==> config.mk <==
export PLATFORM = ihp-sg13g2
export DESIGN_NAME = pe_window_gen
export DESIGN_NICKNAME = d
export VERILOG_FILES = /design/src/rtl/pe_window_gen.sv
export SDC_FILE = /design/constraint.sdc
export NUM_CORES = 1
export LEC_CHECK = 0
export BUFFER_PORTS_ARGS = -buffer_cell sg13g2_buf_2
export CORE_MARGIN = 22
export CORE_UTILIZATION = 58
export CTS_CLUSTER_SIZE = 7
export DETAILED_ROUTE_END_ITERATION = 7
export PLACE_DENSITY_LB_ADDON = 0.2
export SETUP_SLACK_MARGIN = 0.4
export SYNTH_ARGS = -nofsm -noshare
export SYNTH_HDL_FRONTEND = slang
export SYNTH_SLANG_ARGS = --single-unit
==> constraint.sdc <==
create_clock -name i_clk -period 1.1 [get_ports i_clk]
set_clock_uncertainty 0.05 [all_clocks]
set_input_delay 0.11 -clock i_clk [delete_from_list [all_inputs] [get_ports i_clk]]
set_output_delay 0.11 -clock i_clk [all_outputs]
set_load 0.01 [all_outputs]
==> src/rtl/pe_window_gen.sv <==
// ---------------------------------------------------------------------------
// pe_window_gen
//   Upstream feeder for the 3x3x2 convolution PE. Takes a raster-order stream
//   of 2-channel pixels, keeps the two previous image rows in line buffers
//   and emits one packed 3x3x2 window for every unpadded output position.
//
// Ports
//   i_clk     clock, all state changes on the rising edge
//   i_rst     synchronous active-high reset
//   i_valid   input pixel valid
//   o_ready   block can accept a pixel this cycle (combinational)
//   i_pixel   {ch0, ch1}, ch0 in the MSBs
//   o_valid   window valid (registered)
//   i_ready   downstream accepts the window
//   o_window  packed window, MSB first: ch0 r0c0, r0c1 ... r2c2, then ch1
//   o_last    marks the final window of the frame (registered)
// ---------------------------------------------------------------------------
module pe_window_gen #(
  parameter int BIT_W = 8,
  parameter int IMG_W = 6,
  parameter int IMG_H = 6
) (
  input  logic                i_clk,
  input  logic                i_rst,
  input  logic                i_valid,
  output logic                o_ready,
  input  logic [2*BIT_W-1:0]  i_pixel,
  output logic                o_valid,
  input  logic                i_ready,
  output logic [18*BIT_W-1:0] o_window,
  output logic                o_last
);

  localparam int PW = 2 * BIT_W;
  localparam int WW = 18 * BIT_W;
  localparam int CW = $clog2(IMG_W);
  localparam int RW = $clog2(IMG_H);

  // Raster position of the next pixel to be accepted.
  logic [CW-1:0] col_q, col_d;
  logic [RW-1:0] row_q, row_d;

  // Line buffers hold both channels side by side; entry IMG_W-1 is the oldest.
  logic [PW-1:0] lb0_q [IMG_W];
  logic [PW-1:0] lb1_q [IMG_W];
  logic [PW-1:0] lb0_out_s;
  logic [PW-1:0] lb1_out_s;

  // Window registers indexed [row][col]; row 0 is the top (oldest) row.
  logic [PW-1:0] win_q [3][3];
  logic [PW-1:0] win_d [3][3];
  logic [WW-1:0] win_pack_s;

  // Output stage.
  logic          valid_q, valid_d;
  logic          last_q, last_d;
  logic [WW-1:0] window_q, window_d;

  logic accept_s;
  logic emit_s;
  logic col_end_s;
  logic row_end_s;

  // Single output stage with no skid: accept only when the output slot is
  // empty or is being drained this cycle.
  assign o_ready   = ~i_rst & (~valid_q | i_ready);
  assign accept_s  = i_valid & o_ready;
  assign col_end_s = (col_q == CW'(IMG_W - 1));
  assign row_end_s = (row_q == RW'(IMG_H - 1));
  // A window exists only once two full rows and two columns precede it.
  assign emit_s    = accept_s & (row_q >= RW'(2)) & (col_q >= CW'(2));

  // The oldest line-buffer entries are the pixels one and two rows above.
  assign lb0_out_s = lb0_q[IMG_W-1];
  assign lb1_out_s = lb1_q[IMG_W-1];

  assign o_valid  = valid_q;
  assign o_window = window_q;
  assign o_last   = last_q;

  // Next raster position; wraps at end of row and end of frame.
  always_comb begin
    col_d = col_q;
    row_d = row_q;
    if (accept_s) begin
      if (col_end_s) begin
        col_d = '0;
        if (row_end_s) begin
          row_d = '0;
        end else begin
          row_d = row_q + RW'(1);
        end
      end else begin
        col_d = col_q + CW'(1);
      end
    end else begin
      col_d = col_q;
      row_d = row_q;
    end
  end

  // Next window: shift columns left, new right column from the line buffers
  // and the incoming pixel, then pack channel 0 ahead of channel 1.
  always_comb begin
    win_pack_s = '0;
    for (int r = 0; r < 3; r++) begin
      for (int c = 0; c < 2; c++) begin
        win_d[r][c] = win_q[r][c+1];
      end
    end
    win_d[0][2] = lb1_out_s;
    win_d[1][2] = lb0_out_s;
    win_d[2][2] = i_pixel;
    for (int r = 0; r < 3; r++) begin
      for (int c = 0; c < 3; c++) begin
        win_pack_s[WW-1-(r*3+c)*BIT_W -: BIT_W]     = win_d[r][c][PW-1 -: BIT_W];
        win_pack_s[WW/2-1-(r*3+c)*BIT_W -: BIT_W]  = win_d[r][c][BIT_W-1:0];
      end
    end
  end

  // Output stage next state: load on emit, clear once drained, else hold.
  always_comb begin
    valid_d  = valid_q;
    last_d   = last_q;
    window_d = window_q;
    if (emit_s) begin
      valid_d  = 1'b1;
      last_d   = col_end_s & row_end_s;
      window_d = win_pack_s;
    end else if (i_ready) begin
      valid_d  = 1'b0;
    end else begin
      valid_d  = valid_q;
    end
  end

  // Control state and output registers with synchronous reset.
  always_ff @(posedge i_clk) begin
    if (i_rst) begin
      col_q    <= '0;
      row_q    <= '0;
      valid_q  <= 1'b0;
      last_q   <= 1'b0;
      window_q <= '0;
    end else begin
      col_q    <= col_d;
      row_q    <= row_d;
      valid_q  <= valid_d;
      last_q   <= last_d;
      window_q <= window_d;
    end
  end

  // Datapath storage; contents are always refilled before being exposed.
  always_ff @(posedge i_clk) begin
    if (accept_s) begin
      lb0_q[0] <= i_pixel;
      lb1_q[0] <= lb0_out_s;
      for (int i = 1; i < IMG_W; i++) begin
        lb0_q[i] <= lb0_q[i-1];
        lb1_q[i] <= lb1_q[i-1];
      end
      for (int r = 0; r < 3; r++) begin
        for (int c = 0; c < 3; c++) begin
          win_q[r][c] <= win_d[r][c];
        end
      end
    end
  end

endmodule

# Word level (Yosys, flattened, before mapping)
# Memory sizes are Yosys's and may differ from the RTL's.
# Index checks and enable logic that the tools add are counted.
dict set report word_totals {
  in_bits 20
  mem_bits_rw 336
  latch_bits 0
  reg_bits 152
  rom_bits 0
  mem_count 3
  output_inout_bits 147
}
dict set report classes {
  n_eq_ne 2
  bitwise 8
  n_reduce_logical 2
  shift 0
  n_lt_le_gt_ge 2
  addsub 2
  div 0
  multipliers 0
  muxes 6
}
# memory depth word_bits rd rd_ports_with_merged_regs wr line_no
set mem_list {}
lappend mem_list {win_q 3 48 3 0 3 50} ;# logic [PW-1:0] win_q [3][3];
lappend mem_list {lb0_q 6 16 6 0 6 44} ;# logic [PW-1:0] lb0_q [IMG_W];
lappend mem_list {lb1_q 6 16 6 0 6 45} ;# logic [PW-1:0] lb1_q [IMG_W];
# op n
set ops {}
lappend ops {{$add A3 B1 Y3 const B} 2}
lappend ops {{$eq A3 B3 Y1 const B} 2}
lappend ops {{$ge A3 B2 Y1 const B} 2}
lappend ops {{$mux W3} 2}
lappend ops {{$and A1 B1 Y1} 5}
lappend ops {{$mux W1} 4}
lappend ops {{$not A1 Y1} 2}
lappend ops {{$reduce_and A2 Y1} 1}
lappend ops {{$reduce_bool A2 Y1} 1}
lappend ops {{$or A1 B1 Y1} 1}

# Longest topological paths before layout
# Gate-level depths: netlist of the first run.
dict set report depth {
  word_depth 7
  mapped_depth 7
}

# Worst setup path after synthesis of the first run
# No wires, ideal clock.
dict set report synth_path {
  path_type {register to register}
  startpoint {reg valid_q (netlist: o_valid)}
  endpoint {reg window_q[68] (netlist: o_window[68])}
  path_stages_with_launch 7
  setup_slack_ns 0.035
  required_ns 0.932
  path_buffers 3
  t_arrival_ns 0.897
  setup_time_ns 0.118
  path_cell_list {dfrbpq_1 -> nor2b_2 -> or4_1 -> buf_4 -> buf_16 -> buf_16 -> mux2_1}
}
dict set report synth_between {
  elab_chain_cells 6
}
# item line_no
set synth_lines {}
lappend synth_lines {{start: declaration} 55} ;# logic valid_q, valid_d;
lappend synth_lines {{start signal: assignment} 149} ;# valid_q <= valid_d;
lappend synth_lines {{$not A1 Y1} 66} ;# assign o_ready = ~i_rst & (~valid_q | i_ready);
lappend synth_lines {{$or A1 B1 Y1} 66}
lappend synth_lines {{$and A1 B1 Y1} 66}
lappend synth_lines {{$and A1 B1 Y1} 67} ;# assign accept_s = i_valid & o_ready;
lappend synth_lines {{$and A1 B1 Y1 (2 in a row)} 71} ;# assign emit_s = accept_s & (row_q >= RW'(2)) & (col_q >= CW'(2));
lappend synth_lines {{end signal: assignment} 151} ;# window_q <= window_d;
lappend synth_lines {{end: declaration} 57} ;# logic [WW-1:0] window_q, window_d;
# Every way passes these cells.
# A chain may end at the register's enable or synchronous reset.

# Worst setup path in the final report of the first run
dict set report layout_path {
  startpoint {reg valid_q (netlist: o_valid)}
  endpoint {reg window_q[132] (netlist: o_window[132])}
}
# The elaborated chain is that of the path after synthesis.

==> results of run 1 <==
## synth_stat cells
cell      instances
nand3_1           1
a21oi_1           2
o21ai_1           1
nand2b_1          2
or4_1             1
nor2b_2           1
buf_16           12
buf_4            21
nand2_1           1
nor3_1            2
tiehi             1
nor2b_1         150
nand3b_1          2
nor4_1            2
inv_1             2
buf_1            17
buf_2             6
buf_8             4
dfrbpq_1        376
nor2_1            6
mux2_1          374
nand2b_2          1
## kinds of logic after synthesis
family | synth area share [%]
flops | 66.0
mux | 24.3
simple gates | 5.54
buf+inv | 4.06
compound gates | 0.0975
other cells | 0.0260
## worst register-to-register path: stages (launching register included)
cell,delay [ns]
dfrbpq_2,0.19
nor2b_2,0.13
or4_1,0.12
buf_4,0.11
buf_8,0.09
buf_8,0.09
buf_4,0.10
mux2_1,0.18
## flip-flops by register name, summed over array words and instances, names as in the netlist
signal    count
row_q         3
col_q         3
lb1_q        64
o_last        1
lb0_q        94
win_q        66
o_window    144
o_valid       1
## area by class of cell
class                   instances  share of cell area [%]
flip-flops and latches        376                    45.8
multi-input cells             546                    20.7
repair buffers                446                    19.7
clock buffers                  71                    6.91
tie cells                     376                    6.74
inverters                       2                  0.0269
clock inverters                 1                  0.0179
## cell usage in the layout, fill, tap and decap left out
cell type / count
dlygate4sd3_1: 16
tiehi: 376
mux2_1: 374
nor4_1: 1
buf_2: 109
buf_4: 6
nor2_2: 2
nand2b_1: 1
buf_1: 151
buf_16: 129
nand2_2: 1
nand2b_2: 2
inv_2: 1
buf_8: 106
nor3_2: 1
dfrbpq_2: 71
nor2b_2: 1
nor2_1: 4
nor4_2: 1
nor2b_1: 150
a21oi_2: 1
a21oi_1: 1
inv_1: 2
o21ai_1: 1
dfrbpq_1: 305
nand3b_1: 2
nand3_1: 1
or4_1: 1
nor3_1: 1
## worst max path at each step
stage	depth (start not counted)	end	from
after detailed placement	7	o_window[61]	i_rst
after global placement	7	o_window[71]	i_rst
final	7	o_window[132]	o_valid
after global routing	7	o_window[123]	o_valid
after floorplan	7	o_window[68]	i_rst
after CTS	6	o_window[88]	row_q[1]
## through the flow
stage	hold slack [ns]	area, sq um	cells
floorplan	0.191	31600	1360
global placement	0.251	32700	1601
detailed placement	0.257	32700	1601
CTS	0.0872	39100	1759
global route	0.133	40500	1818
finish	0.157	40500	1818
## routing by layer
layer / vias up / wire (um) / GRT usage (%)
Metal1: 5007 / - / -
Metal3: 87 / 18600 / 12.4
Metal5: - / 15 / 0
Metal4: 2 / 699 / 0.188
Metal2: 4086 / 30300 / 22.7
## power by group
| part | switching [mW] | internal [mW] |
|---|---|---|
| registers | 1.63 | 23.2 |
| logic | 0.835 | 2.11 |
| clock network | 3.98 | 8.00 |
## what timing repair did
action                                  in CTS  in global routing
endpoints found under the hold margin       32                  0
pin swaps                                    4                  5
setup buffers                               70                 59
resized for setup                          240                109
cloned                                       0                  0
endpoints found under the setup margin     523                523
hold buffers                                16                  0
==> flow_summary.json, run 1 <==
{
  "fin_util_pct": 85.8,
  "ant_nets": 0,
  "grt_pass1_vias": 9817,
  "row_count": 57,
  "die_height_um": 263,
  "fin_crit_sh_pct": 106,
  "holdPathEnd": "row_q[0]",
  "hpwl_mm": 31.5,
  "grt_usage_pct": 8.53,
  "dieArea_sq_um": 69400,
  "regArea_sq_um": 18500,
  "syn_inst": 985,
  "dr_total_vias": 9182,
  "r2r-start": "o_valid",
  "synth_top_cell_by_area": "dfrbpq_1",
  "setup.worst_path.class": "reg2reg",
  "worstPathRequired_ns": 1.25,
  "synthTopCellsByArea": "dfrbpq_1 (66%), mux2_1 (24%), nor2b_1 (4.9%)",
  "cp_slowest_cell": "dfrbpq_2",
  "hold_violations": 0,
  "crit_arrival_ns": 1.32,
  "max_freq_mhz": 855,
  "syn_area_sq_um": 27900,
  "fin_nets": 1831,
  "r2r_end": "o_window[132]",
  "timing.final.crit_period_ns": 1.17,
  "io_pins": 167,
  "place_congestion": 0.533,
  "startpoint_type": "register",
  "crit_path_max_incr_delay_ns": 0.19,
  "yosysWarnings": 1,
  "grt_overflow_total": 0,
  "cts.sinks": 376,
  "crit_path_cell_trace": "nor2b_2 > or4_1 > buf_4 > buf_8 > buf_8 > buf_4 > mux2_1",
  "min_path_type": "in2reg",
  "drive_above_1_share_pct": 23.7,
  "outcome": "finished, violations left",
  "violations": "setup timing",
  "tightest_slew_ns": 0.249,
  "cts_root_buffer": "buf_8",
  "yosys_register_bits": 376,
  "path_buf_inv": 4,
  "multi_input_area_sq_um": 8400,
  "clk_pin_slew_worst_paths_ns": 0.03,
  "cp_max_fo": 8,
  "routedWlPerCell_um": 27.3,
  "dp_slack_ns": -0.0834,
  "core_sq_um": 47200,
  "hold_start": "i_valid",
  "drv_fanout": 0,
  "worst_slack_ns": -0.0689,
  "tns_ns": -2.41,
  "clock_path_buffers": 3,
  "num-fill-cells": 1222,
  "reg2reg_slack_ns": -0.07,
  "p_total_mw": 39.7,
  "reg2reg_depth": 7,
  "syn_to_final_growth_pct": 45.0,
  "yosys.area.top_type_share_pct": 66.0,
  "rsz0062_at_grt": "true",
  "endpoint_kind": "register",
  "irDropWorstVdd_v": 0.0110,
  "finalSetupViolCount": 94,
  "p_per_area_nw_per_um2": 982,
  "drt-total-wl_mm": 49.5,
  "cts_tree": "done",
  "slew_headroom_pct": 90.1,
  "die_w_um": 263,
  "diodes": 0,
  "hold_depth": 5,
  "io_buffers": 166,
  "grt_pass1_wl_mm": 69.7,
  "syn_area_per_cell_sq_um": 28.3,
  "antenna_found_initial": 0,
  "maxCapViolCount": 0,
  "leakagePower_nw": 891,
  "nWellTaps": 0,
  "slew_violations": 0,
  "h-tree-depth": 3,
  "grt_max_degree": 9,
  "cts-buffers-inserted": 63,
  "start_util_pct": 59.2,
  "via_per_inst": 5.05,
  "drc": 0,
  "yosysSeqAreaShare_pct": 66.0,
  "critical-path-top-delay-family": "buffers and inverters",
  "first_pass_iters": 4,
  "ys_types": 22,
  "clk_latency_ns": 0.33,
  "first_iter_violations": 361
}
Note: power is estimated with default switching activity, not from simulation.
==> run 2, diff against run 1 <==
--- a/config.mk
+++ b/config.mk
@@ -5,9 +5,10 @@
 export SDC_FILE = /design/constraint.sdc
 export NUM_CORES = 1
 export LEC_CHECK = 0
+export ABC_AREA = 1
 export BUFFER_PORTS_ARGS = -buffer_cell sg13g2_buf_2
 export CORE_MARGIN = 22
-export CORE_UTILIZATION = 58
+export CORE_UTILIZATION = 59
 export CTS_CLUSTER_SIZE = 7
 export DETAILED_ROUTE_END_ITERATION = 7
 export PLACE_DENSITY_LB_ADDON = 0.2
==> flow_summary.json, run 2 <==
{
  "outcome": "finished, violations left",
  "violations": "setup timing",
  "stdcell_count": 2440,
  "cts_tree": "done",
  "grt_pass1_vias": 12500,
  "metal2_length_mm": 32.5,
  "syn_inst": 1691,
  "drv_fanout": 0,
  "synth_common_cells": "dfrbpq_1 (376), nor2_1 (273), nand2_2 (223)",
  "maxCapViolCount": 0,
  "yosys_register_bits": 376,
  "cts-buffers-inserted": 63,
  "hold_violations": 0,
  "timing.final.crit_period_ns": 1.11,
  "io_buffers": 166,
  "p_total_mw": 35.8,
  "slew_violations": 0,
  "p_per_area_nw_per_um2": 879,
  "crit_arrival_ns": 1.28,
  "tns_ns": -0.121,
  "ys_types": 24,
  "routedWlPerCell_um": 21.9,
  "drc": 0,
  "regArea_sq_um": 18400,
  "ant_nets": 0,
  "min_path_type": "in2reg",
  "clk_pin_slew_worst_paths_ns": 0.03,
  "setup.worst_path.class": "reg2reg",
  "yosys.area.top_type_share_pct": 59.7,
  "grt_overflow_total": 0,
  "antenna_found_initial": 0,
  "cts.sinks": 376,
  "yosysWarnings": 1,
  "num-fill-cells": 1954,
  "dp_cells": 2336,
  "leakagePower_nw": 1070,
  "row_count": 60,
  "core_sq_um": 51800,
  "yosysMostFrequentCell": "dfrbpq_1",
  "worstPathRequired_ns": 1.27,
  "first_pass_iters": 4,
  "worst_slack_ns": -0.0142,
  "start_util_pct": 59.5,
  "mostFrequentLayoutCells": "tiehi (376), dfrbpq_1 (375), nand2_2 (310), nor2_1 (233), buf_2 (199)",
  "synthTopCellsByArea": "dfrbpq_1 (60%), nand2_2 (7.9%), nor2_1 (6.4%)",
  "dieArea_sq_um": 74300,
  "drive_above_1_share_pct": 35.9,
  "irDropWorstVdd_v": 0.0178,
  "finalSetupViolCount": 14,
  "wl_metal3_mm": 19.8,
  "clk_latency_ns": 0.33,
  "syn_area_per_cell_sq_um": 18.2,
  "metal4_wirelength_mm": 1.03,
  "grt_usage_pct": 9.38,
  "yosysSeqAreaShare_pct": 59.7,
  "io_pins": 167,
  "multi_input_area_sq_um": 10100,
  "drt-total-wl_mm": 53.4,
  "grt_pass1_wl_mm": 83.2,
  "clock_path_buffers": 3,
  "dr_total_vias": 12000,
  "h-tree-depth": 3,
  "startpoint_type": "register",
  "yosys_most_used_dff": "dfrbpq_1",
  "diodes": 0,
  "fin_crit_sh_pct": 101,
  "fin_nets": 2453,
  "via_per_inst": 4.93,
  "layout_commonest_cell": "tiehi",
  "rsz0062_at_grt": "true",
  "grt_max_degree": 9,
  "synth_top_cell_by_area": "dfrbpq_1",
  "place_congestion": 0.526,
  "hpwl_mm": 39.4,
  "die_w_um": 273,
  "nWellTaps": 0,
  "syn_to_final_growth_pct": 32.0,
  "cts_root_buffer": "buf_8",
  "first_iter_violations": 535,
  "die_height_um": 273,
  "slew_headroom_pct": 90.1,
  "cp_max_fo": 8,
  "largest_reg_flops": 144,
  "max_freq_mhz": 898,
  "endpoint_kind": "register",
  "tightest_slew_ns": 0.247,
  "reg2reg_slack_ns": -0.01,
  "syn_area_sq_um": 30800
}
-- run 2: cell type report --
type / count / area share (%)
Clock inverter: 1 / 0.0178
Timing Repair Buffer: 400 / 14.1
Sequential cell: 376 / 45.3
Multi-Input combinational cell: 1048 / 24.7
Clock buffer: 71 / 6.87
Tie cell: 376 / 6.70
Inverter: 168 / 2.29
-- run 2: layer usage --
metal,track usage (%),vias to the layer above,part of all wire [%]
Metal3,12.8,135,37
Metal4,0.288,0,1.9
Metal5,0,-,0
Metal1,-,6648,-
Metal2,25.9,5237,61
-- run 2: timing repair --
| item | in CTS | in global routing |
|---|---|---|
| setup buffers | 7 | 9 |
| hold endpoints to repair | 31 | 0 |
| setup endpoints to repair | 523 | 523 |
| gates resized for setup | 174 | 66 |
| pin swaps | 11 | 20 |
| hold buffers | 16 | 0 |
-- run 2: where the power goes --
part | total [mW] | internal [mW] | switching [mW]
Combinational | 2.59 | 1.09 | 1.49
Sequential | 21.2 | 20.6 | 0.567
Clock | 12.0 | 8.00 | 4.04
Total | 35.8 | 29.7 | 6.09
-- run 2: worst paths after layout --
path	start	endpoint	depth (start not counted)
worst min-delay path	i_ready	o_valid	6
worst max register to register	o_valid	o_window[133]	10
worst max-delay path	o_valid	o_window[133]	10
worst min register to register	lb1_q[0][6]	lb1_q[0][6]	2
-- run 2: cells by family (layout without fill, tap and decap cells) --
logic type             Yosys count  in the layout  synth area share (%)
AOI/OAI and AO/OA              209            209                  6.17
buffers and inverters          266            640                  9.68
DFF                            376            376                  59.7
muxes                           18             18                  1.06
other                            1            376                0.0235
and+or+nand+nor                821            821                  23.3
-- run 2: worst max-delay path, stage by stage, from the launching register on --
cell,delay (ns)
dfrbpq_2,0.18
nand2_2,0.03
nand3_1,0.07
buf_4,0.10
nor2b_2,0.09
buf_8,0.13
buf_8,0.10
buf_8,0.08
buf_8,0.07
nor2_1,0.04
nor2_2,0.05
-- run 2: stage by stage --
stage                     hold WS [ns]  cell area (sq um)  setup slack [ns]  util (%)
after floorplan                  0.173              35200            0.0989         -
after global placement           0.224              35800            -0.134      69.1
after detailed placement         0.227              35800            -0.241      69.1
after CTS                       0.0112              40200          -0.00301      77.6
after global routing            0.0502              40700           -0.0800      78.5
final                           0.0775              40700           -0.0142      78.5
==> run 3, diff against run 2 <==
--- a/config.mk
+++ b/config.mk
@@ -12,6 +12,7 @@
 export CTS_CLUSTER_SIZE = 7
 export DETAILED_ROUTE_END_ITERATION = 7
 export PLACE_DENSITY_LB_ADDON = 0.2
+export RECOVER_POWER = 50
 export SETUP_SLACK_MARGIN = 0.4
 export SYNTH_ARGS = -nofsm -noshare
 export SYNTH_HDL_FRONTEND = slang
==> flow_summary.json, run 3 (same netlist as run 2, synthesis figures left out) <==
{
  "timing.final.crit_period_ns": 1.11,
  "via_per_inst": 4.93,
  "grt_pass1_wl_mm": 83.2,
  "r2r_end": "o_window[133]",
  "cts_tree": "done",
  "io_buffers": 166,
  "ant_nets": 0,
  "first_iter_violations": 499,
  "cts-buffers-inserted": 63,
  "grt_overflow_total": 0,
  "place_congestion": 0.526,
  "reg2reg_depth": 10,
  "metal4_wirelength_mm": 1.10,
  "antenna_found_initial": 0,
  "cts_root_buffer": "buf_8",
  "critPathLaunch": "o_valid",
  "rsz0062_at_grt": "true",
  "cp_common_cell": "buf_8",
  "leakagePower_nw": 1060,
  "tightest_slew_ns": 0.244,
  "irDropWorstVdd_v": 0.0179,
  "drv_fanout": 0,
  "crit_arrival_ns": 1.28,
  "dr_total_vias": 12000,
  "crit_path_cell_trace": "nand2_2 > nand3_1 > buf_4 > nor2b_2 > buf_8 > buf_8 > buf_8 > buf_8 > nor2_1 > nor2_2",
  "fin_crit_sh_pct": 101,
  "cp_slowest_cell": "dfrbpq_2",
  "clk_latency_ns": 0.33,
  "core_sq_um": 51800,
  "critical_path_depth": 10,
  "reg2reg_slack_ns": -0.01,
  "cp_max_fo": 8,
  "hold_violations": 0,
  "maxCapViolCount": 0,
  "violations": "setup timing",
  "endpoint_kind": "register",
  "clock_path_buffers": 3,
  "nWellTaps": 0,
  "grt_pass1_vias": 12500,
  "slew_headroom_pct": 90.3,
  "placedInstanceArea_sq_um": 35800,
  "first_pass_iters": 4,
  "hpwl_mm": 39.4,
  "crit_path_max_incr_delay_ns": 0.18,
  "design_area_sq_um": 40300,
  "worstPathRequired_ns": 1.26,
  "largest_reg_flops": 144,
  "min_path_type": "in2reg",
  "setup.worst_path.class": "reg2reg",
  "die_w_um": 273,
  "syn_to_final_growth_pct": 30.8,
  "metal2_length_mm": 32.4,
  "h-tree-depth": 3,
  "row_count": 60,
  "clk_pin_slew_worst_paths_ns": 0.03,
  "drive_above_1_share_pct": 29.7,
  "fin_nets": 2453,
  "mostFrequentLayoutCells": "tiehi (376), dfrbpq_1 (375), nand2_2 (307), nor2_1 (233), buf_1 (208)",
  "start_util_pct": 59.5,
  "r2r-start": "o_valid",
  "routedWlPerCell_um": 21.8,
  "endpoint": "o_window[133]",
  "die_height_um": 273,
  "dieArea_sq_um": 74300,
  "outcome": "finished, violations left",
  "diodes": 0,
  "startpoint_type": "register",
  "critical-path-top-delay-family": "buffers and inverters",
  "io_pins": 167,
  "path_buf_inv": 5,
  "drc": 0,
  "top_layer": "Metal4",
  "p_per_area_nw_per_um2": 887,
  "drt-total-wl_mm": 53.3,
  "wl_metal3_mm": 19.9,
  "grt_max_degree": 9,
  "grt_usage_pct": 9.38,
  "p_total_mw": 35.8,
  "layout_commonest_cell": "tiehi",
  "worst_slack_ns": -0.0135,
  "cts.sinks": 376,
  "max_freq_mhz": 898,
  "finalSetupViolCount": 10,
  "slew_violations": 0
}
run 3: cell types whose count changed in the layout (fill, tap and decap cells not counted):
cell     change
buf_1      +149
buf_2      -143
buf_8        -7
nand2_1      +3
nand2_2      -3
buf_4        +1
run 3: tightest hold or removal path, cell delays in order:
cell and delay (ns):
buf_2 0.06, inv_1 0.03, nand2_2 0.04, buf_1 0.06, buf_1 0.07, a21oi_2 0.05
run 3: how the worst min path moves through the flow:
| stage | depth (start not counted) | from | end |
|---|---|---|---|
| 5_1_grt | 6 | i_ready | o_valid |
| 3_5_place_dp | 2 | row_q[0] | row_q[0] |
| 6_report | 6 | i_ready | o_valid |
| 3_3_place_gp | 2 | row_q[0] | row_q[0] |
| 4_1_cts | 5 | i_valid | col_q[0] |
| 2_1_floorplan | 2 | i_rst | o_valid |
run 3: area by class of cell:
cell class / count / area (sq um)
Inverter: 168 / 933
Clock buffer: 71 / 2800
Multi-Input combinational cell: 1048 / 10000
Sequential cell: 376 / 18400
Timing Repair Buffer: 400 / 5390
Tie cell: 376 / 2730
Clock inverter: 1 / 7.26
Fill cell: 2056 / 11500
run 3: power breakdown:
group / internal (mW) / total, mW / switching [mW]
clock: 8.00 / 12.1 / 4.05
combinational: 1.08 / 2.56 / 1.49
sequential: 20.6 / 21.2 / 0.568
run 3: per-stage QoR:
step                      utilization, %  setup slack (ns)  cells  hold WS (ns)  TNS [ns]
after floorplan                        -            0.0989   2066         0.173         0
after global placement              69.1            -0.134   2333         0.224    -10.17
after detailed placement            69.1            -0.241   2336         0.227    -12.40
after CTS                           77.6          -0.00301   2431        0.0112  -0.00560
after global routing                77.8           -0.0758   2440        0.0502     -4.22
final                               77.8           -0.0135   2440        0.0772   -0.0901
run 3: timing repair:
action                     4_1_cts  5_1_grt
setup buffers                    7        9
setup endpoints to repair      523      523
pin swaps                       11       20
hold buffers                    16        0
resized for setup              174       66
hold endpoints to repair        31        0
run 3: per-layer routing:
metal	GRT usage, %	vias to the layer above
Metal1	-	6643
Metal4	0.288	0
Metal3	12.8	152
Metal5	0	-
Metal2	25.9	5240
